File: config.mk
export PLATFORM = asap7
export DESIGN_NAME = imuldiv_div_issue_unit
export DESIGN_NICKNAME = d
export VERILOG_FILES = /design/src/rtl/imuldiv_div_issue_unit.sv
export SDC_FILE = /design/constraint.sdc
export NUM_CORES = 1
export LEC_CHECK = 0
export BUFFER_PORTS_ARGS = -buffer_cell BUFx2_ASAP7_75t_R
export CAP_MARGIN = 20
export CORE_ASPECT_RATIO = 1.2
export CORE_MARGIN = 1.5
export CORE_UTILIZATION = 38
export CORNER = WC
export DETAILED_ROUTE_END_ITERATION = 10
export PLACE_DENSITY = 0.65
export SLEW_MARGIN = 20
export SYNTH_ARGS = -nofsm -noshare
export SYNTH_HDL_FRONTEND = slang
export SYNTH_SLANG_ARGS = --single-unit
File: constraint.sdc
# times in ps, capacitances in fF
create_clock -name clk -period 360 [get_ports clk]
set_input_delay 36 -clock clk [delete_from_list [all_inputs] [get_ports clk]]
set_output_delay 36 -clock clk [all_outputs]
set_load 1 [all_outputs]
File: src/rtl/imuldiv_div_issue_unit.sv
// Issue/collect unit between execute and the iterative divider: one operation in flight.
// Optional IMULDIV_DIV_ZERO_BYPASS_EN completes divide-by-zero locally with RISC-V results.
module imuldiv_div_issue_unit #(
    parameter int unsigned TAG_W = 5
) (
    input  logic             clk,
    input  logic             reset,

    input  logic             cmd_val,
    output logic             cmd_rdy,
    input  logic [1:0]       cmd_op,
    input  logic [31:0]      cmd_a,
    input  logic [31:0]      cmd_b,
    input  logic [TAG_W-1:0] cmd_tag,

    output logic             divreq_msg_fn,
    output logic [31:0]      divreq_msg_a,
    output logic [31:0]      divreq_msg_b,
    output logic             divreq_val,
    input  logic             divreq_rdy,

    input  logic [63:0]      divresp_msg_result,
    input  logic             divresp_val,
    output logic             divresp_rdy,

    output logic             wb_val,
    input  logic             wb_rdy,
    output logic [31:0]      wb_data,
    output logic [TAG_W-1:0] wb_tag
);

    typedef enum logic [1:0] {
        IDLE = 2'd0,
        REQ  = 2'd1,
        WAIT = 2'd2,
        WB   = 2'd3
    } state_t;

    state_t           state;
    state_t           state_next;

    logic [1:0]       op_q;
    logic [31:0]      a_q;
    logic [31:0]      b_q;
    logic [TAG_W-1:0] tag_q;
    logic [31:0]      result_q;

    logic             cmd_fire;
    logic             divreq_fire;
    logic             divresp_fire;
    logic             wb_fire;
    logic             zero_divisor;

    // Handshake outputs depend on state only, so no val-to-rdy path exists.
    assign cmd_rdy     = (state == IDLE);
    assign divreq_val  = (state == REQ);
    assign divresp_rdy = (state == WAIT);
    assign wb_val      = (state == WB);

    assign cmd_fire     = cmd_val     & cmd_rdy;
    assign divreq_fire  = divreq_val  & divreq_rdy;
    assign divresp_fire = divresp_val & divresp_rdy;
    assign wb_fire      = wb_val      & wb_rdy;

    assign zero_divisor = (cmd_b == '0);

    // fn is gated so it reads 0 outside REQ even though op_q resets to DIV.
    assign divreq_msg_fn = divreq_val & ~op_q[0];
    assign divreq_msg_a  = a_q;
    assign divreq_msg_b  = b_q;

    assign wb_data = result_q;
    assign wb_tag  = tag_q;

    always_comb begin
        state_next = state;
        case (state)
            IDLE: begin
                if (cmd_fire) begin
`ifdef IMULDIV_DIV_ZERO_BYPASS_EN
                    state_next = zero_divisor ? WB : REQ;
`else
                    state_next = REQ;
`endif
                end
            end
            REQ: begin
                if (divreq_fire) state_next = WAIT;
            end
            WAIT: begin
                if (divresp_fire) state_next = WB;
            end
            WB: begin
                if (wb_fire) state_next = IDLE;
            end
            default: state_next = IDLE;
        endcase
    end

    always_ff @(posedge clk) begin
        if (reset) begin
            state    <= IDLE;
            op_q     <= '0;
            a_q      <= '0;
            b_q      <= '0;
            tag_q    <= '0;
            result_q <= '0;
        end else begin
            state <= state_next;
            if (cmd_fire) begin
                op_q  <= cmd_op;
                a_q   <= cmd_a;
                b_q   <= cmd_b;
                tag_q <= cmd_tag;
`ifdef IMULDIV_DIV_ZERO_BYPASS_EN
                if (zero_divisor) result_q <= cmd_op[1] ? cmd_a : '1;
`endif
            end
            if (divresp_fire) begin
                result_q <= op_q[1] ? divresp_msg_result[63:32] : divresp_msg_result[31:0];
            end
        end
    end

`ifndef IMULDIV_DIV_ZERO_BYPASS_EN
    logic unused_zero_divisor;
    assign unused_zero_divisor = zero_divisor;
`endif

endmodule
Yosys cells after proc, flatten, opt, wreduce, memory -nomap -nowiden
Cells that the tools add are included.

Word-level logic and storage cells: 27. Flip-flop bits (word level): 105. Bits of input ports: 141.

Reductions and logical operators: 2. Bitwise logic cells: 6. Muxes and demuxes: 6. Equal/unequal tests: 7.

Operators by type and width (number): two-way mux 32 bit (1); two-way mux 2 bit (4); inequality test 2 x 1 -> 1 bit, second input constant (4); case mux 2 bit (4 select lines) (1); AND 1 bit (5); equality test 2 bit, second input constant (2); AND reduction 4 bit (1); equality test 2 x 1 -> 1 bit, second input constant (1); logical NOT 2 bit (1); inverter 1 bit (1).

Logic depth before layout (Yosys ltp)
Gate-level depths: netlist of run 1.

Depth in word-level cells: 4. Mapped depth: 7. Gate-level depth less buffers: 3.

Least setup slack after synthesis of run 1
OpenSTA, ideal clock, no wires.

Kind: register to register. From: register state[1]. To: register a_q[10], in the netlist divreq_msg_a[10]. Cell stages (with the launch flop): 8. Setup slack: 22.6 ps. Buffers on the path: 4. Arrival: 329.4 ps. Setup time: 7.9 ps. Cell sequence: DFFHQNx1 > BUFx12f > NAND3x2 > BUFx12f > BUFx12f > NAND2x1 > OA211x2 > BUFx6f.

Word-level cells in the longest chain between the ends: 2.

RTL lines: start, declared (line 39) `state_t state;`; start signal, assigned (line 109) `state <= state_next;`; logical NOT 2 bit (line 55) `assign cmd_rdy = (state == IDLE);`; AND 1 bit (line 60) `assign cmd_fire = cmd_val & cmd_rdy;`; end signal, assigned (line 112) `a_q <= cmd_a;`; end, declared (line 43) `logic [31:0] a_q;`.

No other way between the ends. A chain may end at the register's enable or synchronous reset.

Worst setup path in the final report of run 1
From: register state[0]. To: register b_q[18], in the netlist divreq_msg_b[18].

Word-level cells in the longest chain between the ends: 2.

RTL lines: logical NOT 2 bit (line 55); AND 1 bit (line 60); end signal, assigned (line 113) `b_q <= cmd_b;`; end, declared (line 44) `logic [31:0] b_q;`.

No other way between the ends.

==> metrics, run 1 <==
run status finished with violations; failing checks setup timing; critical path endpoint category register; Flop pwr share 45.2%; final antenna diode count 0; largest net degree at the start of global routing 48; number of remaining DRC errors 0; grt ovf 0; CP Class register to register; gr usage total 7.37%; Setup violations, final 1; worst r2r src state[0]$_SDFFE_PP0P_; data arrival time of the critical path 458 ps; clock share of power 24.7%; first-pass GRT wire length 2970 um; CP max stage delay 121 ps; Cell Int Power roughly 500 uW; Core ar. approximately 210 um^2; Place WS ~34 ps; Syn Area/Cell 0.125 um^2; number of DRC markers in iteration 0 107; Synth cell types 18; IO Pins around 250; share of cells above drive strength 1 66.3%; Sequential cell area 30.6 um^2; Hold WC Path Type input pin to register; Setup crit start state[0]$_SDFFE_PP0P_; Area Growth Syn to Fin 34.0%; Psw 208 uW; Slew Viols, Final 0; worst-path fanout max 12; die height 19.0 um; syn_nets 788; switching share of power 29.4%; Synth warnings 1; Syn Inst Count 647; Final Hold Fails 0; Worst EP required 457 ps; PD cells 6510 mW/mm^2; register area share after synthesis 37.8%; total number of vias 6344; DRT Pass-1 Iters 4; Root Driver BUFx4; Fmax achieved 2770 MHz; #FFs+latches synth between 100 and 150; vias in the first global route between 5000 and 6000; ratio of final minimum period to clock period 100%; drt total wl 2030 um; slowest cell on the critical path DFFHQNx2; routability cong. 0.535; TritonCTS Buffers 9; fin area 109 um^2; number of max-cap violations 0; starting density of the core 38.9%; hold path startpoint divresp_msg_result[54]; dpl cell area between 90 and 100 um^2; commonest non-fill, non-tap cell in the layout BUFx2; IO Port Bufs 246; # clock sinks 105; CTS tree built; crit-path cells BUFx2 > NAND3x2 > BUFx12f > BUFx6f > NAND2x1 > OA211x2; commonest cells after routing, fill and taps aside BUFx2 (418), INVx1 (104), DFFHQNx1 (104); Worst path top cell family by delay buffers and inverters; leak pwr 1350 nW; post-synth top area cell DFFHQNx1; Worst Skew roughly 8.3 ps; Post-Layout Cell Count 1069; post-route ant nets 0; Routed WL per cell between 1.5 and 2 um; Clock Path Buffers 2; fin nets between 1000 and 1500; Pwr Total between 700 and 800 uW; CP Buf/Inv Count 3; mapped cell area between 80 and 90 um^2; row cnt 58; placed cells 880; Filler Cell Count 974; die width 16.3 um; routed vias/inst just under 6; max_slew headroom 60.3%; Worst-Skew Late Latency between 100 and 150 ps; RSZ-0062 raised after global routing yes; Area contributors post-synth DFFHQNx1 (38%), OA211x2 (15%), BUFx2 (11%); CTS H-tree lvls 3; detailed placement HPWL 1410 um; worst hold slack around 7.3 ps; crit path time final around 360 ps; DIE AREA ~310 um^2; Least-Margin Pin Slew ~130 ps; Worst-path clk slew 51 ps; worst setup margin -1.22 ps; Multi-input gate area roughly 33 um^2; critical path launch point type register; Comb pwr share between 30% and 40%; post-synth top area share 37.8%; maximum vdd ir drop 0.00244 V
power groups by stage:
| stage | Clock, mW | Combinational [mW] | Sequential (mW) |
|---|---|---|---|
| after floorplan | 0 | 0.152 | 0.329 |
| after global placement | 0 | 0.175 | 0.331 |
| after detailed placement | 0 | 0.176 | 0.331 |
| after CTS | 0.178 | 0.200 | 0.319 |
| after global routing | 0.187 | 0.225 | 0.321 |
| final | 0.174 | 0.213 | 0.319 |
final cells by class:
type | instances | area share (%)
clock inverters | 6 | 1.22
flip-flops and latches | 105 | 28.2
clock buffers | 10 | 1.25
multi-input cells | 285 | 30.4
repair buffers | 440 | 31.4
well taps | 116 | 3.12
inverters | 107 | 4.38
registers in the layout, summed over array words and instances (netlist names):
| name | cells |
|---|---|
| divreq_msg_a | 32 |
| divreq_msg_b | 32 |
| op_q | 2 |
| state | 2 |
| wb_data | 32 |
| wb_tag | 5 |
cells in the mapped netlist (all sizes together):
master,n
NAND2,71
NOR2,2
AOI21,1
AO21,33
NAND3,1
OA211,103
AO31,32
AND3,1
INV,107
AND4,1
AND2,36
DFFHQN,105
BUF,150
OR3,4
what timing repair did:
item | 4_1_cts | 5_1_grt
setup buffers | 7 | 2
hold buffers | 113 | 53
endpoints found under the setup margin | 5 | 91
pin swaps | 0 | 2
resized for setup | 15 | 19
gates cloned | 1 | 0
endpoints found under the hold margin | 76 | 53
path summary, 6_finish.rpt:
kind                            slack (ps)  cells past startpoint                            end
worst max-delay path                    -1                      6  divreq_msg_b[18]$_SDFFE_PP0P_
worst min-delay path                     7                      3       wb_data[22]$_SDFFE_PP0P_
worst min register to register         123                      2  divreq_msg_a[30]$_SDFFE_PP0P_
worst max register to register          -1                      6  divreq_msg_b[18]$_SDFFE_PP0P_
per-layer routing:
layer	vias to the layer above	track usage (%)	routed length [um]
M1	2600	-	-
M2	3209	16.3	800
M5	0	2.38	94
M3	438	12.7	830
M6	0	0	0
M7	-	0	0
M4	97	5.20	305
metrics by stage:
stage	setup TNS, ps	util [%]
final	-1.22	52.2
after global routing	-257	52.2
after CTS	-142	49.8
after detailed placement	0	44.1
after global placement	0	44.1
after floorplan	0	-
tightest hold or removal path, stage by stage:
cell	delay (ps)
BUFx2	23
AO21x1	28
OA211x2	46
cells by family (layout without fill, tap and decap cells):
| group | after synthesis | after routing | synth area share (%) |
|---|---|---|---|
| AOI/OAI and AO/OA | 169 | 169 | 27.8 |
| buffers and inverters | 257 | 563 | 21.6 |
| DFF | 105 | 105 | 37.8 |
| and+or+nand+nor | 116 | 116 | 12.8 |
(Power assumes the default switching activity.)
==> run 2: changes to the inputs <==
GPL_TIMING_DRIVEN = 0   (was default)
==> metrics, run 2 (same netlist as run 1, synthesis figures left out) <==
run status finished with violations (unchanged); failing checks setup timing (unchanged); Worst-Skew Late Latency 100 ps (about the same); Least-Margin Pin Slew 88.7 ps (was 127 ps); Worst-path clk slew 51 ps (about the same); IO Pins 247 (unchanged); commonest non-fill, non-tap cell in the layout BUFx2 (unchanged); Worst EP required 461 ps (was 457 ps); Worst path top cell family by delay buffers and inverters (unchanged); maximum vdd ir drop 0.00228 V (was 0.00244 V); Routed WL per cell 1.88 um (was 1.90 um); CP Class register to register (unchanged); Comb pwr share 33.0% (was 30.2%); Pwr Total 729 uW (was 707 uW); Fin Setup TNS -56.4 ps (was -1.22 ps); Cell Int Power 517 uW (was 498 uW); final antenna diode count 0 (unchanged); starting density of the core 38.9% (unchanged); detailed placement HPWL 1620 um (was 1410 um); Fmax achieved 2750 MHz (was 2770 MHz); number of DRC markers in iteration 0 102 (was 107); post-route ant nets 0 (unchanged); Hold WC Path Type input pin to register (unchanged); CP Buf/Inv Count 4 (was 3); DRT Pass-1 Iters 4 (unchanged); share of cells above drive strength 1 67.3% (was 66.3%); Place WS -9.52 ps (was 33.8 ps); total number of vias 6345 (was 6344); CP max stage delay 89 ps (was 121 ps); die width 16.3 um (unchanged); worst setup margin -3.53 ps (was -1.22 ps); data arrival time of the critical path 464 ps (was 458 ps); Root Driver BUFx4 (unchanged); die height 19.0 um (unchanged); crit-path cells BUFx12 > BUFx6f > OR3x1 > BUFx3 > OA211x2 > BUFx2 (was BUFx2 > NAND3x2 > BUFx12f > BUFx6f > NAND2x1 > OA211x2); gr usage total 7.69% (was 7.37%); number of max-cap violations 0 (unchanged); IO Port Bufs 245 (was 246); DIE AREA 310 um^2 (unchanged); CTS tree built (unchanged); drt total wl 2080 um (was 2030 um); PD cells 6460 mW/mm^2 (was 6510 mW/mm^2); largest net degree at the start of global routing 20 (was 48); vias in the first global route 5764 (was 5753); leak pwr 1540 nW (was 1350 nW); slowest cell on the critical path DFFHQNx1 (was DFFHQNx2); critical path endpoint category register (unchanged); ratio of final minimum period to clock period 101% (was 100%); crit path time final 364 ps (was 361 ps); worst-path fanout max 10 (was 12); Worst Skew 8.77 ps (was 8.34 ps); TritonCTS Buffers 9 (unchanged); number of remaining DRC errors 0 (unchanged); fin nets 1124 (was 1089); grt ovf 0 (unchanged); Slew Viols, Final 0 (unchanged); row cnt 58 (unchanged); routed vias/inst 5.75 (was 5.93); worst hold slack 6.31 ps (was 7.27 ps); # clock sinks 105 (unchanged); max_slew headroom 72.3% (was 60.3%); routability cong. 0.557 (was 0.535); Core ar. 208 um^2 (unchanged); Final Hold Fails 0 (unchanged); critical path launch point type register (unchanged); commonest cells after routing, fill and taps aside BUFx2 (418), INVx1 (105), DFFHQNx1 (105) (was BUFx2 (418), INVx1 (104), DFFHQNx1 (104)); Flop pwr share 43.7% (was 45.2%); Psw 211 uW (was 208 uW); Area Growth Syn to Fin 39.4% (was 34.0%); RSZ-0062 raised after global routing yes (unchanged); CTS H-tree lvls 3 (unchanged); Core Util, Final 54.2% (was 52.2%); first-pass GRT wire length 3050 um (was 2970 um); Setup violations, final 25 (was 1); clock share of power 23.3% (was 24.7%); switching share of power 28.9% (was 29.4%); Clock Path Buffers 2 (unchanged)
[run 2: cell count changes in the layout (fill, tap and decap cells not counted), sizes merged]
cell	change
BUF	+35
[run 2: metal layers]
layer	routed length [um]	GRT usage [%]
M2	818	16.7
M3	861	13.4
M4	301	5.17
M5	96	2.85
M6	0	0
M7	0	0
[run 2: worst reg2reg max path, stage delays in order, from the launching register on]
cell and delay (ps):
DFFHQNx1 89, BUFx12 51, BUFx6f 32, OR3x1 60
BUFx3 49, OA211x2 53, BUFx2 30
[run 2: layout make-up]
type / instances / area [um^2]
Clock inverter: 6 / 1.30
Buffer: 149 / 14.0
Tap cell: 116 / 3.38
Fill cell: 1095 / 95.2
Inverter: 107 / 4.87
Multi-Input combinational cell: 285 / 33.0
Clock buffer: 10 / 1.36
Sequential cell: 105 / 30.6
Timing Repair Buffer: 326 / 24.4
[run 2: worst paths after layout]
path                                 start                             to  slack, ps  cells past startpoint
min                                cmd_val          state[0]$_SDFFE_PP0P_          6                      3
max reg2reg          state[1]$_SDFFE_PP0P_       wb_data[17]$_SDFFE_PP0P_         -4                      6
max                  state[1]$_SDFFE_PP0P_       wb_data[17]$_SDFFE_PP0P_         -4                      6
min reg2reg  divreq_msg_a[12]$_SDFFE_PP0P_  divreq_msg_a[12]$_SDFFE_PP0P_        148                      3
[run 2: what timing repair did]
| action | CTS | global route |
|---|---|---|
| gates resized for setup | 15 | 45 |
| hold buffers | 17 | 45 |
| cloned | 0 | 1 |
| pin swaps | 1 | 1 |
| hold endpoints to repair | 14 | 45 |
| setup buffers | 5 | 13 |
| setup endpoints to repair | 106 | 86 |
[run 2: power groups by stage]
stage | Sequential [mW] | Clock [mW] | Combinational, mW
floorplan | 0.329 | 0 | 0.152
global placement | 0.331 | 0 | 0.214
detailed placement | 0.331 | 0 | 0.214
CTS | 0.319 | 0.173 | 0.223
global route | 0.320 | 0.181 | 0.253
finish | 0.319 | 0.170 | 0.240
[run 2: stage by stage]
stage          cells  instance area (um^2)
3_5_place_dp    1008                   102
3_3_place_gp    1008                   102
6_report        1104                   113
4_1_cts         1046                   107
2_1_floorplan    647                  81.0
5_1_grt         1104                   113
==> run 3: changes to the inputs <==
GPL_TIMING_DRIVEN = default   (was 0)
SKIP_LAST_GASP = 1   (was default)
==> metrics, run 3 (same netlist as run 1, synthesis figures left out) <==
run status complete, no violations (was finished with violations); hold path cells 3 (unchanged); commonest cells after routing, fill and taps aside BUFx2 (416), INVx1 (104), DFFHQNx1 (104) (was BUFx2 (418), INVx1 (105), DFFHQNx1 (105)); layer with the highest usage M2 (unchanged); commonest non-fill, non-tap cell in the layout BUFx2 (unchanged); die width 16.3 um (unchanged); # clock sinks 105 (unchanged); Pwr Total 705 uW (was 729 uW); Place WS 33.8 ps (was -9.52 ps); gr usage total 7.37% (was 7.69%); DIE AREA 310 um^2 (unchanged); routed vias/inst 5.93 (was 5.75); worst setup margin 0.150 ps (was -3.53 ps); reg2reg end divreq_msg_b[18]$_SDFFE_PP0P_ (was wb_data[17]$_SDFFE_PP0P_); leak pwr 1350 nW (was 1540 nW); critical path launch point type register (unchanged); Setup violations, final 0 (was 25); Worst R2R Setup Slack 0.2 ps (was -4 ps); PD cells 6520 mW/mm^2 (was 6460 mW/mm^2); CTS tree built (unchanged); number of max-cap violations 0 (unchanged); largest net degree at the start of global routing 48 (was 20); Worst Skew 8.31 ps (was 8.77 ps); Area Growth Syn to Fin 33.7% (was 39.4%); CP Class register to register (unchanged); Root Driver BUFx4 (unchanged); CTS H-tree lvls 3 (unchanged); row cnt 58 (unchanged); share of cells above drive strength 1 66.2% (was 67.3%); drt total wl 2030 um (was 2080 um); ratio of final minimum period to clock period 100% (was 101%); critical path endpoint category register (unchanged); crit path time final 360 ps (was 364 ps); detailed placement HPWL 1410 um (was 1620 um); Cell Int Power 497 uW (was 517 uW); Hold Crit Endpoint divreq_msg_a[26]$_SDFFE_PP0P_ (was state[0]$_SDFFE_PP0P_); Slew Viols, Final 0 (unchanged); post-route ant nets 0 (unchanged); Core Util, Final 52.0% (was 54.2%); TritonCTS Buffers 9 (unchanged); grt ovf 0 (unchanged); die height 19.0 um (unchanged); Hold WC Path Type input pin to register (unchanged); starting density of the core 38.9% (unchanged); maximum vdd ir drop 0.00244 V (was 0.00228 V); GR Util M2 16.2% (was 16.7%); worst r2r src state[0]$_SDFFE_PP0P_ (was state[1]$_SDFFE_PP0P_); fin nets 1087 (was 1124); Comb pwr share 30.0% (was 33.0%); number of DRC markers in iteration 0 106 (was 102); IO Pins 247 (unchanged); IO Port Bufs 246 (was 245); vias in the first global route 5749 (was 5764); Clock Path Buffers 2 (unchanged); data arrival time of the critical path 457 ps (was 464 ps); hold path startpoint cmd_a[26] (was cmd_val); number of remaining DRC errors 0 (unchanged); Psw 207 uW (was 211 uW); DRT Pass-1 Iters 4 (unchanged); Worst EP required 457 ps (was 461 ps); first-pass GRT wire length 2970 um (was 3050 um); Core ar. 208 um^2 (unchanged); Final Hold Fails 0 (unchanged); routability cong. 0.535 (was 0.557); Routed WL per cell 1.90 um (was 1.88 um); total number of vias 6328 (was 6345); Worst Reg-to-Reg Cells 6 (unchanged); Flop pwr share 45.3% (was 43.7%); RSZ-0062 raised after global routing yes (unchanged); clock share of power 24.7% (was 23.3%); Worst-path clk slew 51 ps (about the same); switching share of power 29.4% (was 28.9%); worst-path fanout max 12 (was 10); max_slew headroom 60.3% (was 72.3%); final antenna diode count 0 (unchanged); Least-Margin Pin Slew 127 ps (was 88.7 ps); grt M4 use 5.20% (was 5.17%); Fmax achieved 2780 MHz (was 2750 MHz); Worst-Skew Late Latency 100 ps (about the same); GR Util M3 12.8% (was 13.4%)
[run 3: cell count changes in the layout (fill, tap and decap cells not counted), sizes merged]
cell  delta
BUF     -37
[run 3: worst max path at each step]
stage                                startpoint                             to  slack [ps]
final                     state[0]$_SDFFE_PP0P_  divreq_msg_b[18]$_SDFFE_PP0P_         0.2
after global routing      state[0]$_SDFFE_PP0P_                        cmd_rdy         -13
after CTS                 state[1]$_SDFFE_PP0P_                    divresp_rdy         -13
after detailed placement  state[1]$_SDFFE_PP0P_         wb_tag[2]$_SDFFE_PP0P_          34
after global placement    state[0]$_SDFFE_PP0P_          state[0]$_SDFFE_PP0P_          38
after floorplan           state[1]$_SDFFE_PP0P_  divreq_msg_a[10]$_SDFFE_PP0P_          23
[run 3: worst max-delay path: stages (launching register included)]
cell and delay (ps):
DFFHQNx2 121, BUFx2 49, NAND3x2 34, BUFx12f 41, BUFx6f 37, NAND2x1 16, OA211x2 54
[run 3: area by class of cell]
type	count	area [um^2]
Clock inverter	6	1.33
Tap cell	116	3.38
Timing Repair Buffer	438	33.8
Fill cell	972	99.8
Inverter	107	4.75
Multi-Input combinational cell	285	33.0
Sequential cell	105	30.6
Clock buffer	10	1.36
[run 3: power by group through the flow]
stage	Clock [mW]	Combinational, mW	Sequential, mW
CTS	0.178	0.199	0.319
floorplan	0	0.152	0.329
detailed placement	0	0.176	0.331
finish	0.174	0.212	0.319
global route	0.187	0.224	0.321
global placement	0	0.175	0.331
[run 3: what timing repair did]
action	in CTS	in global routing
resized for setup	10	23
gates cloned	1	0
setup endpoints to repair	5	93
pin swaps	0	2
hold endpoints to repair	76	53
setup buffers	7	0
hold buffers	113	53
[run 3: per-layer routing]
layer / wire length, um / vias to the layer above
M7: 0 / -
M6: 0 / 0
M5: 94 / 0
M4: 310 / 97
M3: 832 / 444
M2: 793 / 3191
M1: - / 2596
[run 3: metrics by stage]
stage               hold slack [ps]  instance area [um^2]  TNS [ps]  std cells
floorplan                      27.3                  81.0         0        647
global placement               60.5                  91.7         0        880
detailed placement             61.0                  91.7         0        880
CTS                         0.00609                   103      -254       1014
global route                 -0.580                   108      -303       1067
finish                         6.77                   108         0       1067
